[src/rtl/alu_ctrl_pipe_if.sv]
// alu_ctrl_pipe_if: instruction-in / decoded-ALU-control-out handshake bundle.
interface alu_ctrl_pipe_if #(parameter int XLEN = 64);
  logic            in_valid;
  logic            in_ready;
  logic [31:0]     in_instr;
  logic            out_valid;
  logic            out_ready;
  logic [5:0]      out_op;
  logic            out_is_add;
  logic            out_type_i;
  logic            out_signed;
  logic            out_word;
  logic            out_muldiv;
  logic            out_illegal;
  logic [XLEN-1:0] out_imm;
  modport master (
    output in_valid, in_instr, out_ready,
    input  in_ready, out_valid, out_op, out_is_add, out_type_i, out_signed,
           out_word, out_muldiv, out_illegal, out_imm
  );
  modport slave (
    input  in_valid, in_instr, out_ready,
    output in_ready, out_valid, out_op, out_is_add, out_type_i, out_signed,
           out_word, out_muldiv, out_illegal, out_imm
  );
endinterface

[src/rtl/alu_ctrl_pipe.sv]
// alu_ctrl_pipe: RV32/RV64 ALU-control decoder behind a 2-entry skid buffer,
// with a saturating count of accepted illegal encodings.
module alu_ctrl_pipe #(
  parameter int XLEN  = 64,
  parameter int EN_M  = 1,
  parameter int CNT_W = 8
) (
  input  logic             clk,
  input  logic             rst_n,
  input  logic             flush,
  input  logic             cnt_clr,
  output logic [CNT_W-1:0] illegal_cnt,
  alu_ctrl_pipe_if.slave   bus
);
  localparam logic [7:0][5:0] R0 = {6'd14, 6'd13, 6'd9, 6'd8, 6'd7, 6'd6, 6'd4, 6'd0};
  localparam logic [7:0][5:0] I0 = {6'd21, 6'd20, 6'd63, 6'd19, 6'd18, 6'd17, 6'd63, 6'd15};
  logic [6:0]      opc, f7;
  logic [2:0]      f3;
  logic            sh_ok;
  logic [5:0]      dop, e0_op, e1_op;
  logic [XLEN-1:0] dimm, e0_imm, e1_imm;
  logic            e0_v, e1_v, acc, drain, to_e1;
  assign opc   = bus.in_instr[6:0];
  assign f3    = bus.in_instr[14:12];
  assign f7    = bus.in_instr[31:25];
  assign sh_ok = (XLEN == 64) || !bus.in_instr[25];
  always_comb begin
    dop = 6'd63;
    case (opc)
      7'b0110011: dop = f7 == 7'h00 ? R0[f3] :
                        f7 == 7'h20 && f3 == 3'd0 ? 6'd2 :
                        f7 == 7'h20 && f3 == 3'd5 ? 6'd11 :
                        f7 == 7'h01 && EN_M != 0 ? 6'd30 + 6'(f3) : 6'd63;
      7'b0111011: if (XLEN == 64)
        dop = f7 == 7'h00 ? (f3 == 3'd0 ? 6'd1 : f3 == 3'd1 ? 6'd5 : f3 == 3'd5 ? 6'd10 : 6'd63) :
              f7 == 7'h20 ? (f3 == 3'd0 ? 6'd3 : f3 == 3'd5 ? 6'd12 : 6'd63) :
              f7 == 7'h01 && EN_M != 0 ? (f3 == 3'd0 ? 6'd38 : f3 >= 3'd4 ? 6'd35 + 6'(f3) : 6'd63) : 6'd63;
      7'b0010011: dop = f3 == 3'd1 ? (sh_ok && bus.in_instr[31:26] == 6'b000000 ? 6'd22 : 6'd63) :
                        f3 == 3'd5 ? (!sh_ok ? 6'd63 :
                                      bus.in_instr[31:26] == 6'b000000 ? 6'd24 :
                                      bus.in_instr[31:26] == 6'b010000 ? 6'd26 : 6'd63) : I0[f3];
      7'b0011011: if (XLEN == 64)
        dop = f3 == 3'd0 ? 6'd16 :
              f3 == 3'd1 ? (f7 == 7'h00 ? 6'd23 : 6'd63) :
              f3 == 3'd5 ? (f7 == 7'h00 ? 6'd25 : f7 == 7'h20 ? 6'd27 : 6'd63) : 6'd63;
      7'b0110111: dop = 6'd28;
      7'b0010111: dop = 6'd29;
      default:    dop = 6'd63;
    endcase
  end
  always_comb begin
    dimm = (dop >= 6'd15 && dop <= 6'd21) ? XLEN'($signed(bus.in_instr[31:20])) :
           (dop == 6'd22 || dop == 6'd24 || dop == 6'd26) ? XLEN'(bus.in_instr[25:20]) :
           (dop == 6'd23 || dop == 6'd25 || dop == 6'd27) ? XLEN'(bus.in_instr[24:20]) :
           (dop == 6'd28 || dop == 6'd29) ? XLEN'($signed({bus.in_instr[31:12], 12'h000})) : '0;
  end
  assign acc   = bus.in_valid && !e1_v && !flush;
  assign drain = e0_v && bus.out_ready;
  assign to_e1 = acc && e0_v && !drain;
  // E1 only ever fills while E0 is held, so E0 refills from E1 first when draining
  always_ff @(posedge clk or negedge rst_n) begin
    if (!rst_n) begin
      e0_v   <= 1'b0;
      e1_v   <= 1'b0;
      e0_op  <= 6'd63;
      e1_op  <= 6'd63;
      e0_imm <= '0;
      e1_imm <= '0;
    end else if (flush) begin
      e0_v <= 1'b0;
      e1_v <= 1'b0;
    end else begin
      if (drain || !e0_v) begin
        e0_v   <= e1_v || acc;
        e0_op  <= e1_v ? e1_op : acc ? dop : e0_op;
        e0_imm <= e1_v ? e1_imm : acc ? dimm : e0_imm;
      end
      e1_v <= e1_v ? !drain : to_e1;
      if (to_e1) begin
        e1_op  <= dop;
        e1_imm <= dimm;
      end
    end
  end
  always_ff @(posedge clk or negedge rst_n) begin
    if (!rst_n) illegal_cnt <= '0;
    else if (cnt_clr) illegal_cnt <= '0;
    else if (acc && dop == 6'd63 && illegal_cnt != '1) illegal_cnt <= illegal_cnt + 1'b1;
  end
  assign bus.in_ready    = !e1_v;
  assign bus.out_valid   = e0_v;
  assign bus.out_op      = e0_op;
  assign bus.out_imm     = e0_imm;
  assign bus.out_is_add  = e0_op == 6'd0 || e0_op == 6'd1 || e0_op == 6'd15 || e0_op == 6'd16;
  assign bus.out_type_i  = e0_op >= 6'd15 && e0_op <= 6'd29;
  assign bus.out_signed  = !(e0_op == 6'd7 || e0_op == 6'd18 || e0_op == 6'd33 || e0_op == 6'd35 ||
                             e0_op == 6'd37 || e0_op == 6'd40 || e0_op == 6'd42);
  assign bus.out_word    = e0_op == 6'd1 || e0_op == 6'd3 || e0_op == 6'd5 || e0_op == 6'd10 ||
                           e0_op == 6'd12 || e0_op == 6'd16 || e0_op == 6'd23 || e0_op == 6'd25 ||
                           e0_op == 6'd27 || (e0_op >= 6'd38 && e0_op <= 6'd42);
  assign bus.out_muldiv  = e0_op >= 6'd30 && e0_op <= 6'd42;
  assign bus.out_illegal = e0_op == 6'd63;
endmodule

[src/flat_wrapper.sv]
// flat-port wrapper written by rule: the top's interface ports become plain ports
module alu_ctrl_pipe_flat 
#(
  parameter int XLEN  = 64,
  parameter int EN_M  = 1,
  parameter int CNT_W = 8
)
  (clk, rst_n, flush, cnt_clr, illegal_cnt, bus_in_valid, bus_in_instr, bus_out_ready, bus_in_ready, bus_out_valid, bus_out_op, bus_out_is_add, bus_out_type_i, bus_out_signed, bus_out_word, bus_out_muldiv, bus_out_illegal, bus_out_imm);
  alu_ctrl_pipe_if #(.XLEN(XLEN)) bus_i ();
  input  logic clk;
  input  logic rst_n;
  input  logic flush;
  input  logic cnt_clr;
  output logic [CNT_W-1:0] illegal_cnt;
  input wire logic [$bits(bus_i.in_valid)-1:0] bus_in_valid;
  input wire logic [$bits(bus_i.in_instr)-1:0] bus_in_instr;
  input wire logic [$bits(bus_i.out_ready)-1:0] bus_out_ready;
  output wire logic [$bits(bus_i.in_ready)-1:0] bus_in_ready;
  output wire logic [$bits(bus_i.out_valid)-1:0] bus_out_valid;
  output wire logic [$bits(bus_i.out_op)-1:0] bus_out_op;
  output wire logic [$bits(bus_i.out_is_add)-1:0] bus_out_is_add;
  output wire logic [$bits(bus_i.out_type_i)-1:0] bus_out_type_i;
  output wire logic [$bits(bus_i.out_signed)-1:0] bus_out_signed;
  output wire logic [$bits(bus_i.out_word)-1:0] bus_out_word;
  output wire logic [$bits(bus_i.out_muldiv)-1:0] bus_out_muldiv;
  output wire logic [$bits(bus_i.out_illegal)-1:0] bus_out_illegal;
  output wire logic [$bits(bus_i.out_imm)-1:0] bus_out_imm;
  assign bus_i.in_valid = bus_in_valid;
  assign bus_i.in_instr = bus_in_instr;
  assign bus_i.out_ready = bus_out_ready;
  assign bus_in_ready = bus_i.in_ready;
  assign bus_out_valid = bus_i.out_valid;
  assign bus_out_op = bus_i.out_op;
  assign bus_out_is_add = bus_i.out_is_add;
  assign bus_out_type_i = bus_i.out_type_i;
  assign bus_out_signed = bus_i.out_signed;
  assign bus_out_word = bus_i.out_word;
  assign bus_out_muldiv = bus_i.out_muldiv;
  assign bus_out_illegal = bus_i.out_illegal;
  assign bus_out_imm = bus_i.out_imm;
  alu_ctrl_pipe #(.XLEN(XLEN), .EN_M(EN_M), .CNT_W(CNT_W)) u_core (.clk(clk), .rst_n(rst_n), .flush(flush), .cnt_clr(cnt_clr), .illegal_cnt(illegal_cnt), .bus(bus_i));
endmodule
[config.mk]
export PLATFORM = ihp-sg13g2
export DESIGN_NAME = alu_ctrl_pipe_flat
export DESIGN_NICKNAME = d
export VERILOG_FILES = /design/src/rtl/alu_ctrl_pipe_if.sv /design/src/rtl/alu_ctrl_pipe.sv /design/src/flat_wrapper.sv
export SDC_FILE = /design/constraint.sdc
export NUM_CORES = 1
export LEC_CHECK = 0
export BUFFER_PORTS_ARGS = -buffer_cell sg13g2_buf_2
export CORE_MARGIN = 22
export CORE_UTILIZATION = 50
export CTS_CLUSTER_DIAMETER = 50
export DETAILED_ROUTE_END_ITERATION = 10
export GPL_TIMING_DRIVEN = 0
export PLACE_DENSITY = 0.77
export SLEW_MARGIN = 10
export SYNTH_ARGS = -nofsm -noshare
export SYNTH_HDL_FRONTEND = slang
export SYNTH_SLANG_ARGS = --single-unit
[constraint.sdc]
create_clock -name clk -period 2.39 [get_ports clk]
set_input_delay 0.478 -clock clk [delete_from_list [all_inputs] [get_ports clk]]
set_output_delay 0.478 -clock clk [all_outputs]
set_load 0.02 [all_outputs]
==> run metrics, run 1 <==
diode count=0; drt total wl=27200 um; Min-Delay Path Depth=2; leakage=543 nW; Clock Root Buffer=buf_8; register area=0.00421 mm^2; Via density=6.64; r2r startpoint=u_core.e1_v$_DFF_PN0_; die area=0.0350 mm^2; nets=963; core area=0.0200 mm^2; Skew-Pair Late Insertion Delay=0.30 ns; Slew HR=0.867; Max Freq=430 MHz; Least-Margin Pin Slew=0.333 ns; Die X-Extent=187 um; Max VDD drop=0.00541 V; Seq/Total Area, Yosys=0.411; clock sinks=86; maxcap violations=0; YS warnings=1; share of cells above drive strength 1=0.211; critical path type=in2reg; min cycle time layout=2.33 ns; critical path capture point type=flop; overall routing resource usage=0.103; first-pass GRT wire length=41000 um; CTS max path bufs=2; WL/cell=29.2 um; clock-pin slew on the worst setup and hold paths=0.03 ns; R2R cell count=9; Overflow after GRT=0; placer's final routability congestion estimate=0.534; final hold violations=0; Avg Cell Area, Syn=14.5 um^2; syn_nets=746; n_taps=0; Post-Synthesis Cells=708; setup slack, reg-to-reg=0.51 ns; Area growth syn-to-layout=25.0%; capture point of the worst reg-to-reg path=u_core.bus.out_imm[21]$_DFFE_PN0P_; fill cell count=1003; final setup fails=0; Post-synth top cells=86 x dfrbpq_1, 73 x nand2_1, 66 x o21ai_1, 63 x a21oi_1, 63 x buf_1; total power=0.00421 W; area of the multi-input gates=0.00461 mm^2; main area contributors after synthesis=dfrbpq_1 41%, o21ai_1 5.8%, a21oi_1 5.6%; Crit path arrival time=2.46 ns; final slew viol count=0; CP Max Fanout=8; worst-case hold path end point=u_core.e1_imm[8]$_DFFE_PN0P_; Post-synth top flop=dfrbpq_1; worst path required time=2.52 ns; worst hold slack=0.283 ns; Initial DRC Count=534; CTS Hold Buffers Added=0; DRC errors left=0; final period utilization=0.973; DRT Metal2 WL=12800 um; failing checks=fanout limit; Worst setup SP type=input port; IO buf count=112; most frequent cell after synthesis=dfrbpq_1; Metal3 wire length=12000 um; antenna-violating nets left=0; Post-DP HPWL=21000 um; DR pass1 iterations=5; post-synth top area cell=dfrbpq_1; largest net degree at the start of global routing=17; synthesized area=0.0103 mm^2; Top Ports=124; Die Y=187 um; Tightest Hold Check Type=reg2reg; Clock Skews=0.00530 ns; TritonCTS clock tree=done; effective utilization at floorplan=0.512; vias in the first global route=5964; htree depth=4; pins over their fanout limit=1; row count=37; initial antenna violation count=0; Yosys top cell area share=0.411; #FFs+latches synth=86; status=complete, but fails checks; PwrDens=328 mW/mm^2; synth unique cells=39; HP Start=u_core.e1_imm[8]$_DFFE_PN0P_; Metal4 WL=2380 um; Num CTS Buffers=17; vias after detailed routing=6192
critical path: stages:
cell and delay (ns):
buf_2 0.10, or3_1 0.18, buf_4 0.09, buf_4 0.10, nor2_2 0.12, a21oi_2 0.10, or2_1 0.12, a221oi_1 0.16
buf_4 0.14, buf_8 0.08, and4_1 0.22, o21ai_1 0.08, buf_4 0.13, buf_16 0.09, buf_4 0.09, a221oi_1 0.19
cell type report:
type                            instances  area share
Buffer                                102      0.0871
Multi-Input combinational cell        457       0.360
Timing Repair Buffer                  199       0.135
Sequential cell                        86       0.329
Inverter                               62      0.0265
Clock inverter                         10     0.00425
Clock buffer                           17      0.0585
per-stage QoR:
stage / std cells / setup WS (ns) / utilization / setup TNS, ns / cell area, um^2
after floorplan: 708 / 0.251 / - / 0 / 10300
after global placement: 820 / -0.0360 / 0.563 / -0.696 / 11300
after detailed placement: 892 / -0.520 / 0.589 / -23.23 / 11800
after CTS: 931 / 0.00518 / 0.637 / 0 / 12700
after global routing: 933 / -0.00935 / 0.640 / -0.0163 / 12800
final: 933 / 0.0647 / 0.640 / 0 / 12800
repair_timing:
item / CTS / global route
endpoints found under the setup margin: 38 / 34
pin swaps: 11 / 9
gates cloned: 0 / 0
setup buffers: 12 / 3
resized for setup: 15 / 12
how the worst max path moves through the flow:
stage                           from                            endpoint  slack (ns)  cells after the start
global placement    bus_in_instr[27]  u_core.bus.out_imm[22]$_DFFE_PN0P_       -0.04                     14
global route        bus_in_instr[12]  u_core.bus.out_imm[21]$_DFFE_PN0P_      -0.009                     16
floorplan           bus_in_instr[29]  u_core.bus.out_imm[22]$_DFFE_PN0P_        0.25                     16
finish              bus_in_instr[27]  u_core.bus.out_imm[21]$_DFFE_PN0P_        0.06                     16
detailed placement  bus_in_instr[27]  u_core.bus.out_imm[18]$_DFFE_PN0P_       -0.52                     17
CTS                 bus_in_instr[27]  u_core.bus.out_imm[21]$_DFFE_PN0P_       0.005                     17
sequential cells by signal, summed over array words and instances (netlist names):
name,cells
u_core.bus.out_imm,32
u_core.bus.out_op,6
u_core.bus.out_valid,1
u_core.e1_imm,32
u_core.e1_op,6
u_core.e1_v,1
u_core.illegal_cnt,8
cell families (layout without fill, tap and decap cells):
| kind of cell | count (synthesis) | after routing | synth area share |
|---|---|---|---|
| compound gates | 188 | 188 | 0.189 |
| xor+xnor | 6 | 6 | 0.00850 |
| buf+inv | 165 | 390 | 0.143 |
| flops | 86 | 86 | 0.411 |
| mux | 14 | 14 | 0.0248 |
| simple gates | 249 | 249 | 0.224 |
cells in the final DEF (no fill, tap or decap), types with 2 or more instances in the layout:
| cell | count |
|---|---|
| a21oi_1 | 61 |
| a21oi_2 | 3 |
| a221oi_1 | 32 |
| a22oi_1 | 25 |
| and2_1 | 8 |
| and3_1 | 9 |
| and4_1 | 4 |
| buf_1 | 133 |
| buf_16 | 19 |
| buf_2 | 134 |
| buf_4 | 17 |
| buf_8 | 9 |
| dfrbpq_1 | 86 |
| dlygate4sd2_1 | 6 |
| inv_1 | 71 |
| mux2_1 | 14 |
| nand2_1 | 73 |
| nand2b_1 | 5 |
| nand3_1 | 20 |
| nand3b_1 | 5 |
| nand4_1 | 13 |
| nor2_1 | 26 |
| nor2_2 | 3 |
| nor2b_1 | 13 |
| nor3_1 | 37 |
| nor3_2 | 2 |
| nor4_1 | 5 |
| nor4_2 | 5 |
| o21ai_1 | 66 |
| or2_1 | 6 |
| or3_1 | 9 |
| or4_1 | 2 |
| xnor2_1 | 2 |
| xor2_1 | 4 |
power breakdown:
part	internal (W)	switching, W	total (W)
registers	0.00215	0.0000572	0.00220
logic	0.000206	0.000307	0.000514
clock network	0.00101	0.000476	0.00149
per-layer routing:
layer,GRT usage,vias up,share of wire
Metal1,-,2939,-
Metal2,0.259,2851,0.47
Metal3,0.157,384,0.44
Metal4,0.0102,18,0.088
Metal5,0,-,0.0033
No activity file was read; power rests on OpenSTA's default activity.
==> inputs of run 2 (changes only) <==
--- a/config.mk
+++ b/config.mk
@@ -6,12 +6,14 @@
 export NUM_CORES = 1
 export LEC_CHECK = 0
 export BUFFER_PORTS_ARGS = -buffer_cell sg13g2_buf_2
+export CAP_MARGIN = 20
 export CORE_MARGIN = 22
 export CORE_UTILIZATION = 50
 export CTS_CLUSTER_DIAMETER = 50
 export DETAILED_ROUTE_END_ITERATION = 10
 export GPL_TIMING_DRIVEN = 0
-export PLACE_DENSITY = 0.77
+export MAX_ROUTING_LAYER = Metal4
+export PLACE_DENSITY = 0.8
 export SLEW_MARGIN = 10
 export SYNTH_ARGS = -nofsm -noshare
 export SYNTH_HDL_FRONTEND = slang
==> constraint.sdc (replaced) <==
create_clock -name clk -period 2.1 [get_ports clk]
set_input_delay 0.42 -clock clk [delete_from_list [all_inputs] [get_ports clk]]
set_output_delay 0.42 -clock clk [all_outputs]
set_load 0.02 [all_outputs]
==> run 2 against run 1 <==
  * The flow finishes with violations (fanout limit, setup timing)
  * Routed wire length up 0.94%
  * Sequential share of layout area down 1.1 points
  * Hold slack worse by 0.0023 ns
  * Clock power up 13%
  * Global-route usage up 3.7 points
  * Critical path depth up 1
  * Design area up 3.6%
  * Worst setup slack worse by 0.12 ns
  * Non-clock buffer count up 27
  * Largest cell class unchanged
==> run metrics, run 2 (same netlist as run 1, synthesis figures left out) <==
pins over their fanout limit=1; Die Y=187 um; overall routing resource usage=0.140; most common cell after layout, fill and taps aside=buf_1; post-route cell area=0.0133 mm^2; Clock Skews=0.00589 ns; Layout Utilization=0.663; Crit path arrival time=2.30 ns; Initial DRC Count=562; diode count=0; core area=0.0200 mm^2; fill cell count=988; Max Freq=465 MHz; Tightest Hold Check Type=reg2reg; Top Ports=124; initial antenna violation count=0; R2R cell count=9; status=complete, but fails checks; Least-Margin Pin Slew=0.307 ns; Post-DP HPWL=20000 um; final period utilization=1.03; share of cells above drive strength 1=0.215; final setup fails=28; final hold violations=0; WL/cell=28.6 um; Worst setup SP type=input port; nets=990; Skew-Pair Late Insertion Delay=0.29 ns; drt total wl=27500 um; final slew viol count=0; vias after detailed routing=6295; vias in the first global route=5908; effective utilization at floorplan=0.512; maxcap violations=0; Slew HR=0.877; Num CTS Buffers=17; Area growth syn-to-layout=29.5%; worst path required time=2.24 ns; setup slack, reg-to-reg=0.29 ns; Overflow after GRT=0; htree depth=4; die area=0.0350 mm^2; Die X-Extent=187 um; failing checks=fanout limit, setup timing; CP Max Fanout=8; DP Area=0.0118 mm^2; min cycle time layout=2.15 ns; first-pass GRT wire length=40000 um; PwrDens=362 mW/mm^2; Final WS setup=-0.0526 ns; n_taps=0; Clock Root Buffer=buf_8; leakage=522 nW; critical path capture point type=flop; r2r startpoint=u_core.e1_v$_DFF_PN0_; DR pass1 iterations=5; CTS max path bufs=2; Min-Delay Path Depth=2; largest net degree at the start of global routing=17; worst-case hold path end point=u_core.e1_op[0]$_DFFE_PN1P_; capture point of the worst reg-to-reg path=u_core.bus.out_imm[20]$_DFFE_PN0P_; IO buf count=112; DRC errors left=0; Max VDD drop=0.00660 V; antenna-violating nets left=0; critical path type=in2reg; RSZ-0062 raised after global routing=true; clock sinks=86; row count=37; TritonCTS clock tree=done; clock-pin slew on the worst setup and hold paths=0.03 ns; placer's final routability congestion estimate=0.658; most frequent cells in the layout=154 x buf_1, 127 x buf_2, 86 x dfrbpq_1; HP Start=u_core.e1_op[0]$_DFFE_PN1P_; Via density=6.56
[run 2: cell types whose count changed in the layout (fill, tap and decap cells not counted), sizes merged]
cell / change
buf: +27
[run 2: worst max path at each step]
stage	start	end	slack, ns	depth (start not counted)
floorplan	bus_in_instr[29]	u_core.bus.out_imm[22]$_DFFE_PN0P_	0.02	16
global placement	bus_in_instr[27]	u_core.bus.out_imm[23]$_DFFE_PN0P_	-0.27	14
detailed placement	bus_in_instr[27]	u_core.bus.out_imm[24]$_DFFE_PN0P_	-0.77	17
CTS	bus_in_instr[13]	u_core.bus.out_imm[24]$_DFFE_PN0P_	0.002	16
global route	bus_in_instr[13]	u_core.bus.out_imm[20]$_DFFE_PN0P_	-0.07	15
finish	bus_in_instr[14]	u_core.bus.out_imm[20]$_DFFE_PN0P_	-0.05	17
[run 2: metrics by stage]
stage          total power [W]  hold WS (ns)  setup slack, ns  setup TNS (ns)  cells
2_1_floorplan          0.00284         0.261           0.0193               0    708
3_3_place_gp           0.00305         0.270           -0.269          -13.44    820
3_5_place_dp           0.00309         0.275           -0.766          -40.37    891
4_1_cts                0.00479         0.283          0.00210               0    943
5_1_grt                0.00495         0.293          -0.0714           -1.30    960
6_report               0.00480         0.281          -0.0526          -0.571    960
[run 2: final cells by class]
class	instances	area, um^2	share of cell area
Multi-Input combinational cell	457	4610	0.348
Sequential cell	86	4210	0.317
Timing Repair Buffer	227	2160	0.163
Buffer	101	1140	0.0857
Clock buffer	17	749	0.0565
Inverter	62	341	0.0257
Clock inverter	10	54.4	0.00410
[run 2: where the power goes]
| group | internal, W | switching (W) |
|---|---|---|
| clock network | 0.00115 | 0.000536 |
| logic | 0.000251 | 0.000356 |
| registers | 0.00244 | 0.0000650 |
| total | 0.00385 | 0.000957 |
[run 2: repair_timing]
action,CTS,global route
gates resized for setup,29,32
setup buffers,26,19
setup endpoints to repair,63,61
hold buffers,0,0
endpoints found under the hold margin,0,0
pin swaps,22,19
[run 2: critical path: stages]
cell and delay (ns):
buf_4 0.09, buf_8 0.08, buf_4 0.10, nand2b_1 0.10, buf_1 0.10, o21ai_1 0.10, a221oi_1 0.09, nor3_1 0.14
or4_1 0.14, buf_4 0.11, buf_4 0.11, and4_2 0.20, o21ai_1 0.07, buf_4 0.12, buf_16 0.09, buf_16 0.07
a221oi_1 0.15
[run 2: routing by layer]
| metal | GRT usage | vias to the layer above | wire length [um] |
|---|---|---|---|
| Metal1 | - | 3004 | - |
| Metal2 | 0.251 | 2905 | 12800 |
| Metal3 | 0.160 | 386 | 12500 |
| Metal4 | 0.00301 | 0 | 2220 |
| Metal5 | - | - | 0 |
==> inputs of run 3 (changes only) <==
--- a/config.mk
+++ b/config.mk
@@ -5,6 +5,7 @@
 export SDC_FILE = /design/constraint.sdc
 export NUM_CORES = 1
 export LEC_CHECK = 0
+export ABC_AREA = 1
 export BUFFER_PORTS_ARGS = -buffer_cell sg13g2_buf_2
 export CAP_MARGIN = 20
 export CORE_MARGIN = 22
==> constraint.sdc (replaced) <==
create_clock -name clk -period 2.1 [get_ports clk]
set_input_delay 0.105 -clock clk [delete_from_list [all_inputs] [get_ports clk]]
set_output_delay 0.105 -clock clk [all_outputs]
set_load 0.02 [all_outputs]
==> run 3 against run 2 <==
  * The run ends with fanout limit unresolved
  * Non-clock buffer count is 86 lower
  * Sequential share of layout area is 3.2 points higher
  * Combinational power down 13%
  * Hold slack worse by 0.27 ns
  * Flip-flop and latch count is the same
  * Utilization decreased by 2.7 points
  * Register-to-register slack better by 0.13 ns
  * Design area down 9.2%
  * Worst setup slack gained 0.23 ns
  * Clock-buffer cell count did not move
  * Largest power group unchanged
  * Highest routed layer unchanged
==> run metrics, run 3 <==
status=complete, but fails checks; failing checks=fanout limit; Via density=5.70; main area contributors after synthesis=dfrbpq_1 43%, nand2_1 13%, a21oi_1 5.9%; final hold violations=0; Skew-Pair Late Insertion Delay=0.30 ns; vias after detailed routing=5433; initial antenna violation count=0; syn_nets=792; Worst path top cell family by delay=simple AND/OR/NAND/NOR gates; Worst setup SP type=input port; Area growth syn-to-layout=23.5%; IO buf count=115; overall routing resource usage=0.129; synth unique cells=28; Yosys top cell area share=0.432; vias in the first global route=5434; clock-pin slew on the worst setup and hold paths=0.03 ns; fill cell count=1049; core area=0.0189 mm^2; Num CTS Buffers=17; antenna-violating nets left=0; largest net degree at the start of global routing=17; crit-path max cell delay=0.15 ns; Max Freq=519 MHz; CP Max Fanout=8; most frequent cell after synthesis=nand2_1; Tightest Hold Check Type=in2reg; htree depth=4; Final WS setup=0.174 ns; worst-case hold path end point=u_core.e1_imm[4]$_DFFE_PN0P_; nets=983; Post-Synthesis Cells=754; capture point of the worst reg-to-reg path=u_core.bus.out_op[0]$_DFFE_PN1P_; Post-DP HPWL=18700 um; Seq/Total Area, Yosys=0.432; setup slack, reg-to-reg=0.42 ns; Avg Cell Area, Syn=12.9 um^2; post-route cell area=0.0120 mm^2; DP Area=0.0112 mm^2; worst path required time=2.26 ns; synthesized area=0.00976 mm^2; n_taps=0; CTS max path bufs=2; CP Cell Sequence=buf_2 -> buf_4 -> buf_1 -> nor2_2 -> nand2_1 -> nor2_1 -> nand2_2 -> nand2_1 -> nor2_1 -> nor2_2 -> nand2_2 -> inv_1 -> nand2_1 -> inv_1 -> nand3_1 -> nand2_2 -> nand2_2 -> inv_4 -> buf_8 -> buf_1 -> nor2b_1 -> a21oi_1; most common cell after layout, fill and taps aside=nand2_1; pins over their fanout limit=1; Min-Delay Path Depth=3; PwrDens=401 mW/mm^2; Clock Root Buffer=buf_8; Least-Margin Pin Slew=0.253 ns; most frequent cells in the layout=181 x nand2_1, 119 x buf_2, 113 x buf_1; YS warnings=1; clock sinks=86; critical path capture point type=flop; R2R cell count=10; maxcap violations=0; final setup fails=0; Clock Skews=0.0127 ns; effective utilization at floorplan=0.515; post-synth top area cell=dfrbpq_1; Overflow after GRT=0; Metal3 wire length=10500 um; min cycle time layout=1.93 ns; Crit path arrival time=2.08 ns; DRT Metal2 WL=11700 um; Die Y=184 um; share of cells above drive strength 1=0.200; Post-synth top cells=181 x nand2_1, 86 x dfrbpq_1, 78 x nor2_1, 63 x a21oi_1, 60 x buf_1; r2r startpoint=u_core.e1_v$_DFF_PN0_; diode count=0; Die X-Extent=184 um; pre-CTS WS=-0.0743 ns; row count=36; Metal4 WL=1260 um; placer's final routability congestion estimate=0.725; WL/cell=24.6 um; final slew viol count=0; Top Ports=124; DRC errors left=0; critical path type=in2reg; Slew HR=0.899; CP max stage cell=buf_1; HP Start=bus_in_instr[24]; worst path bufs/invs=8; Initial DRC Count=252; #FFs+latches synth=86; Setup TNS=0 ns; TritonCTS clock tree=done; WP depth=22; Post-synth top flop=dfrbpq_1; DR pass1 iterations=4; total power=0.00483 W; Max VDD drop=0.0137 V; first-pass GRT wire length=35800 um; die area=0.0337 mm^2; most frequent CP cell=nand2_2; leakage=500 nW; drt total wl=23500 um; final period utilization=0.917
==> run 3: changes by cell type after synthesis, moves of 23 or more <==
cell	change
o21ai_1	-23
a22oi_1	-25
nand2_1	+108
nand3_1	+31
nor2_1	+52
a221oi_1	-31
==> run 3: layout make-up <==
type / count / area (um^2) / area share
multi-input combinational: 538 / 4590 / 0.381
sequential: 86 / 4210 / 0.350
timing repair buffer: 172 / 1490 / 0.123
clock buffer: 17 / 749 / 0.0622
buffer: 70 / 619 / 0.0514
inverter: 60 / 332 / 0.0276
clock inverter: 10 / 54.4 / 0.00452
==> run 3: repair_timing <==
item | CTS | global route
hold endpoints to repair | 4 | 0
resized for setup | 0 | 1
endpoints found under the setup margin | 0 | 4
setup buffers | 0 | 1
hold buffers | 3 | 0
==> run 3: worst max-delay path by stage <==
| stage | startpoint | end | slack [ns] |
|---|---|---|---|
| global route | bus_in_instr[13] | u_core.e1_imm[12]$_DFFE_PN0P_ | -0.03 |
| detailed placement | bus_in_instr[13] | u_core.e1_imm[23]$_DFFE_PN0P_ | -0.07 |
| CTS | bus_in_instr[13] | u_core.bus.out_imm[24]$_DFFE_PN0P_ | 0.22 |
| finish | bus_in_instr[13] | u_core.e1_imm[12]$_DFFE_PN0P_ | 0.17 |
| floorplan | bus_in_instr[13] | u_core.bus.out_imm[28]$_DFFE_PN0P_ | 0.63 |
| global placement | bus_in_instr[27] | u_core.bus.out_imm[22]$_DFFE_PN0P_ | 0.25 |
==> run 3: worst min-delay path, cell delays in order <==
cell and delay [ns]:
buf_2 0.07, nand2_2 0.04, a21oi_1 0.05
==> run 3: metrics by stage <==
step	utilization	hold slack (ns)	std cells
global route	0.636	0.0104	953
finish	0.636	0.0136	953
detailed placement	0.591	0.247	922
CTS	0.636	0.000239	952
floorplan	-	0.158	754
global placement	0.570	0.257	869
==> run 3: logic make-up after synthesis <==
family          count (synthesis)  share of synthesized area
compound gates                108                      0.101
xor+xnor                        1                    0.00149
buf+inv                       130                     0.0974
flops                          86                      0.432
simple gates                  429                      0.368
==> run 3: metal layers <==
layer,share of wire,GRT usage,vias up
Metal4,0.054,0.00335,0
Metal1,-,-,2825
Metal3,0.45,0.146,203
Metal5,0,-,-
Metal2,0.50,0.234,2405
==> run 3: power breakdown <==
| group | internal, W | total, W | switching, W |
|---|---|---|---|
| sequential | 0.00254 | 0.00262 | 0.0000803 |
| clock | 0.00115 | 0.00168 | 0.000527 |
| combinational | 0.000218 | 0.000530 | 0.000312 |
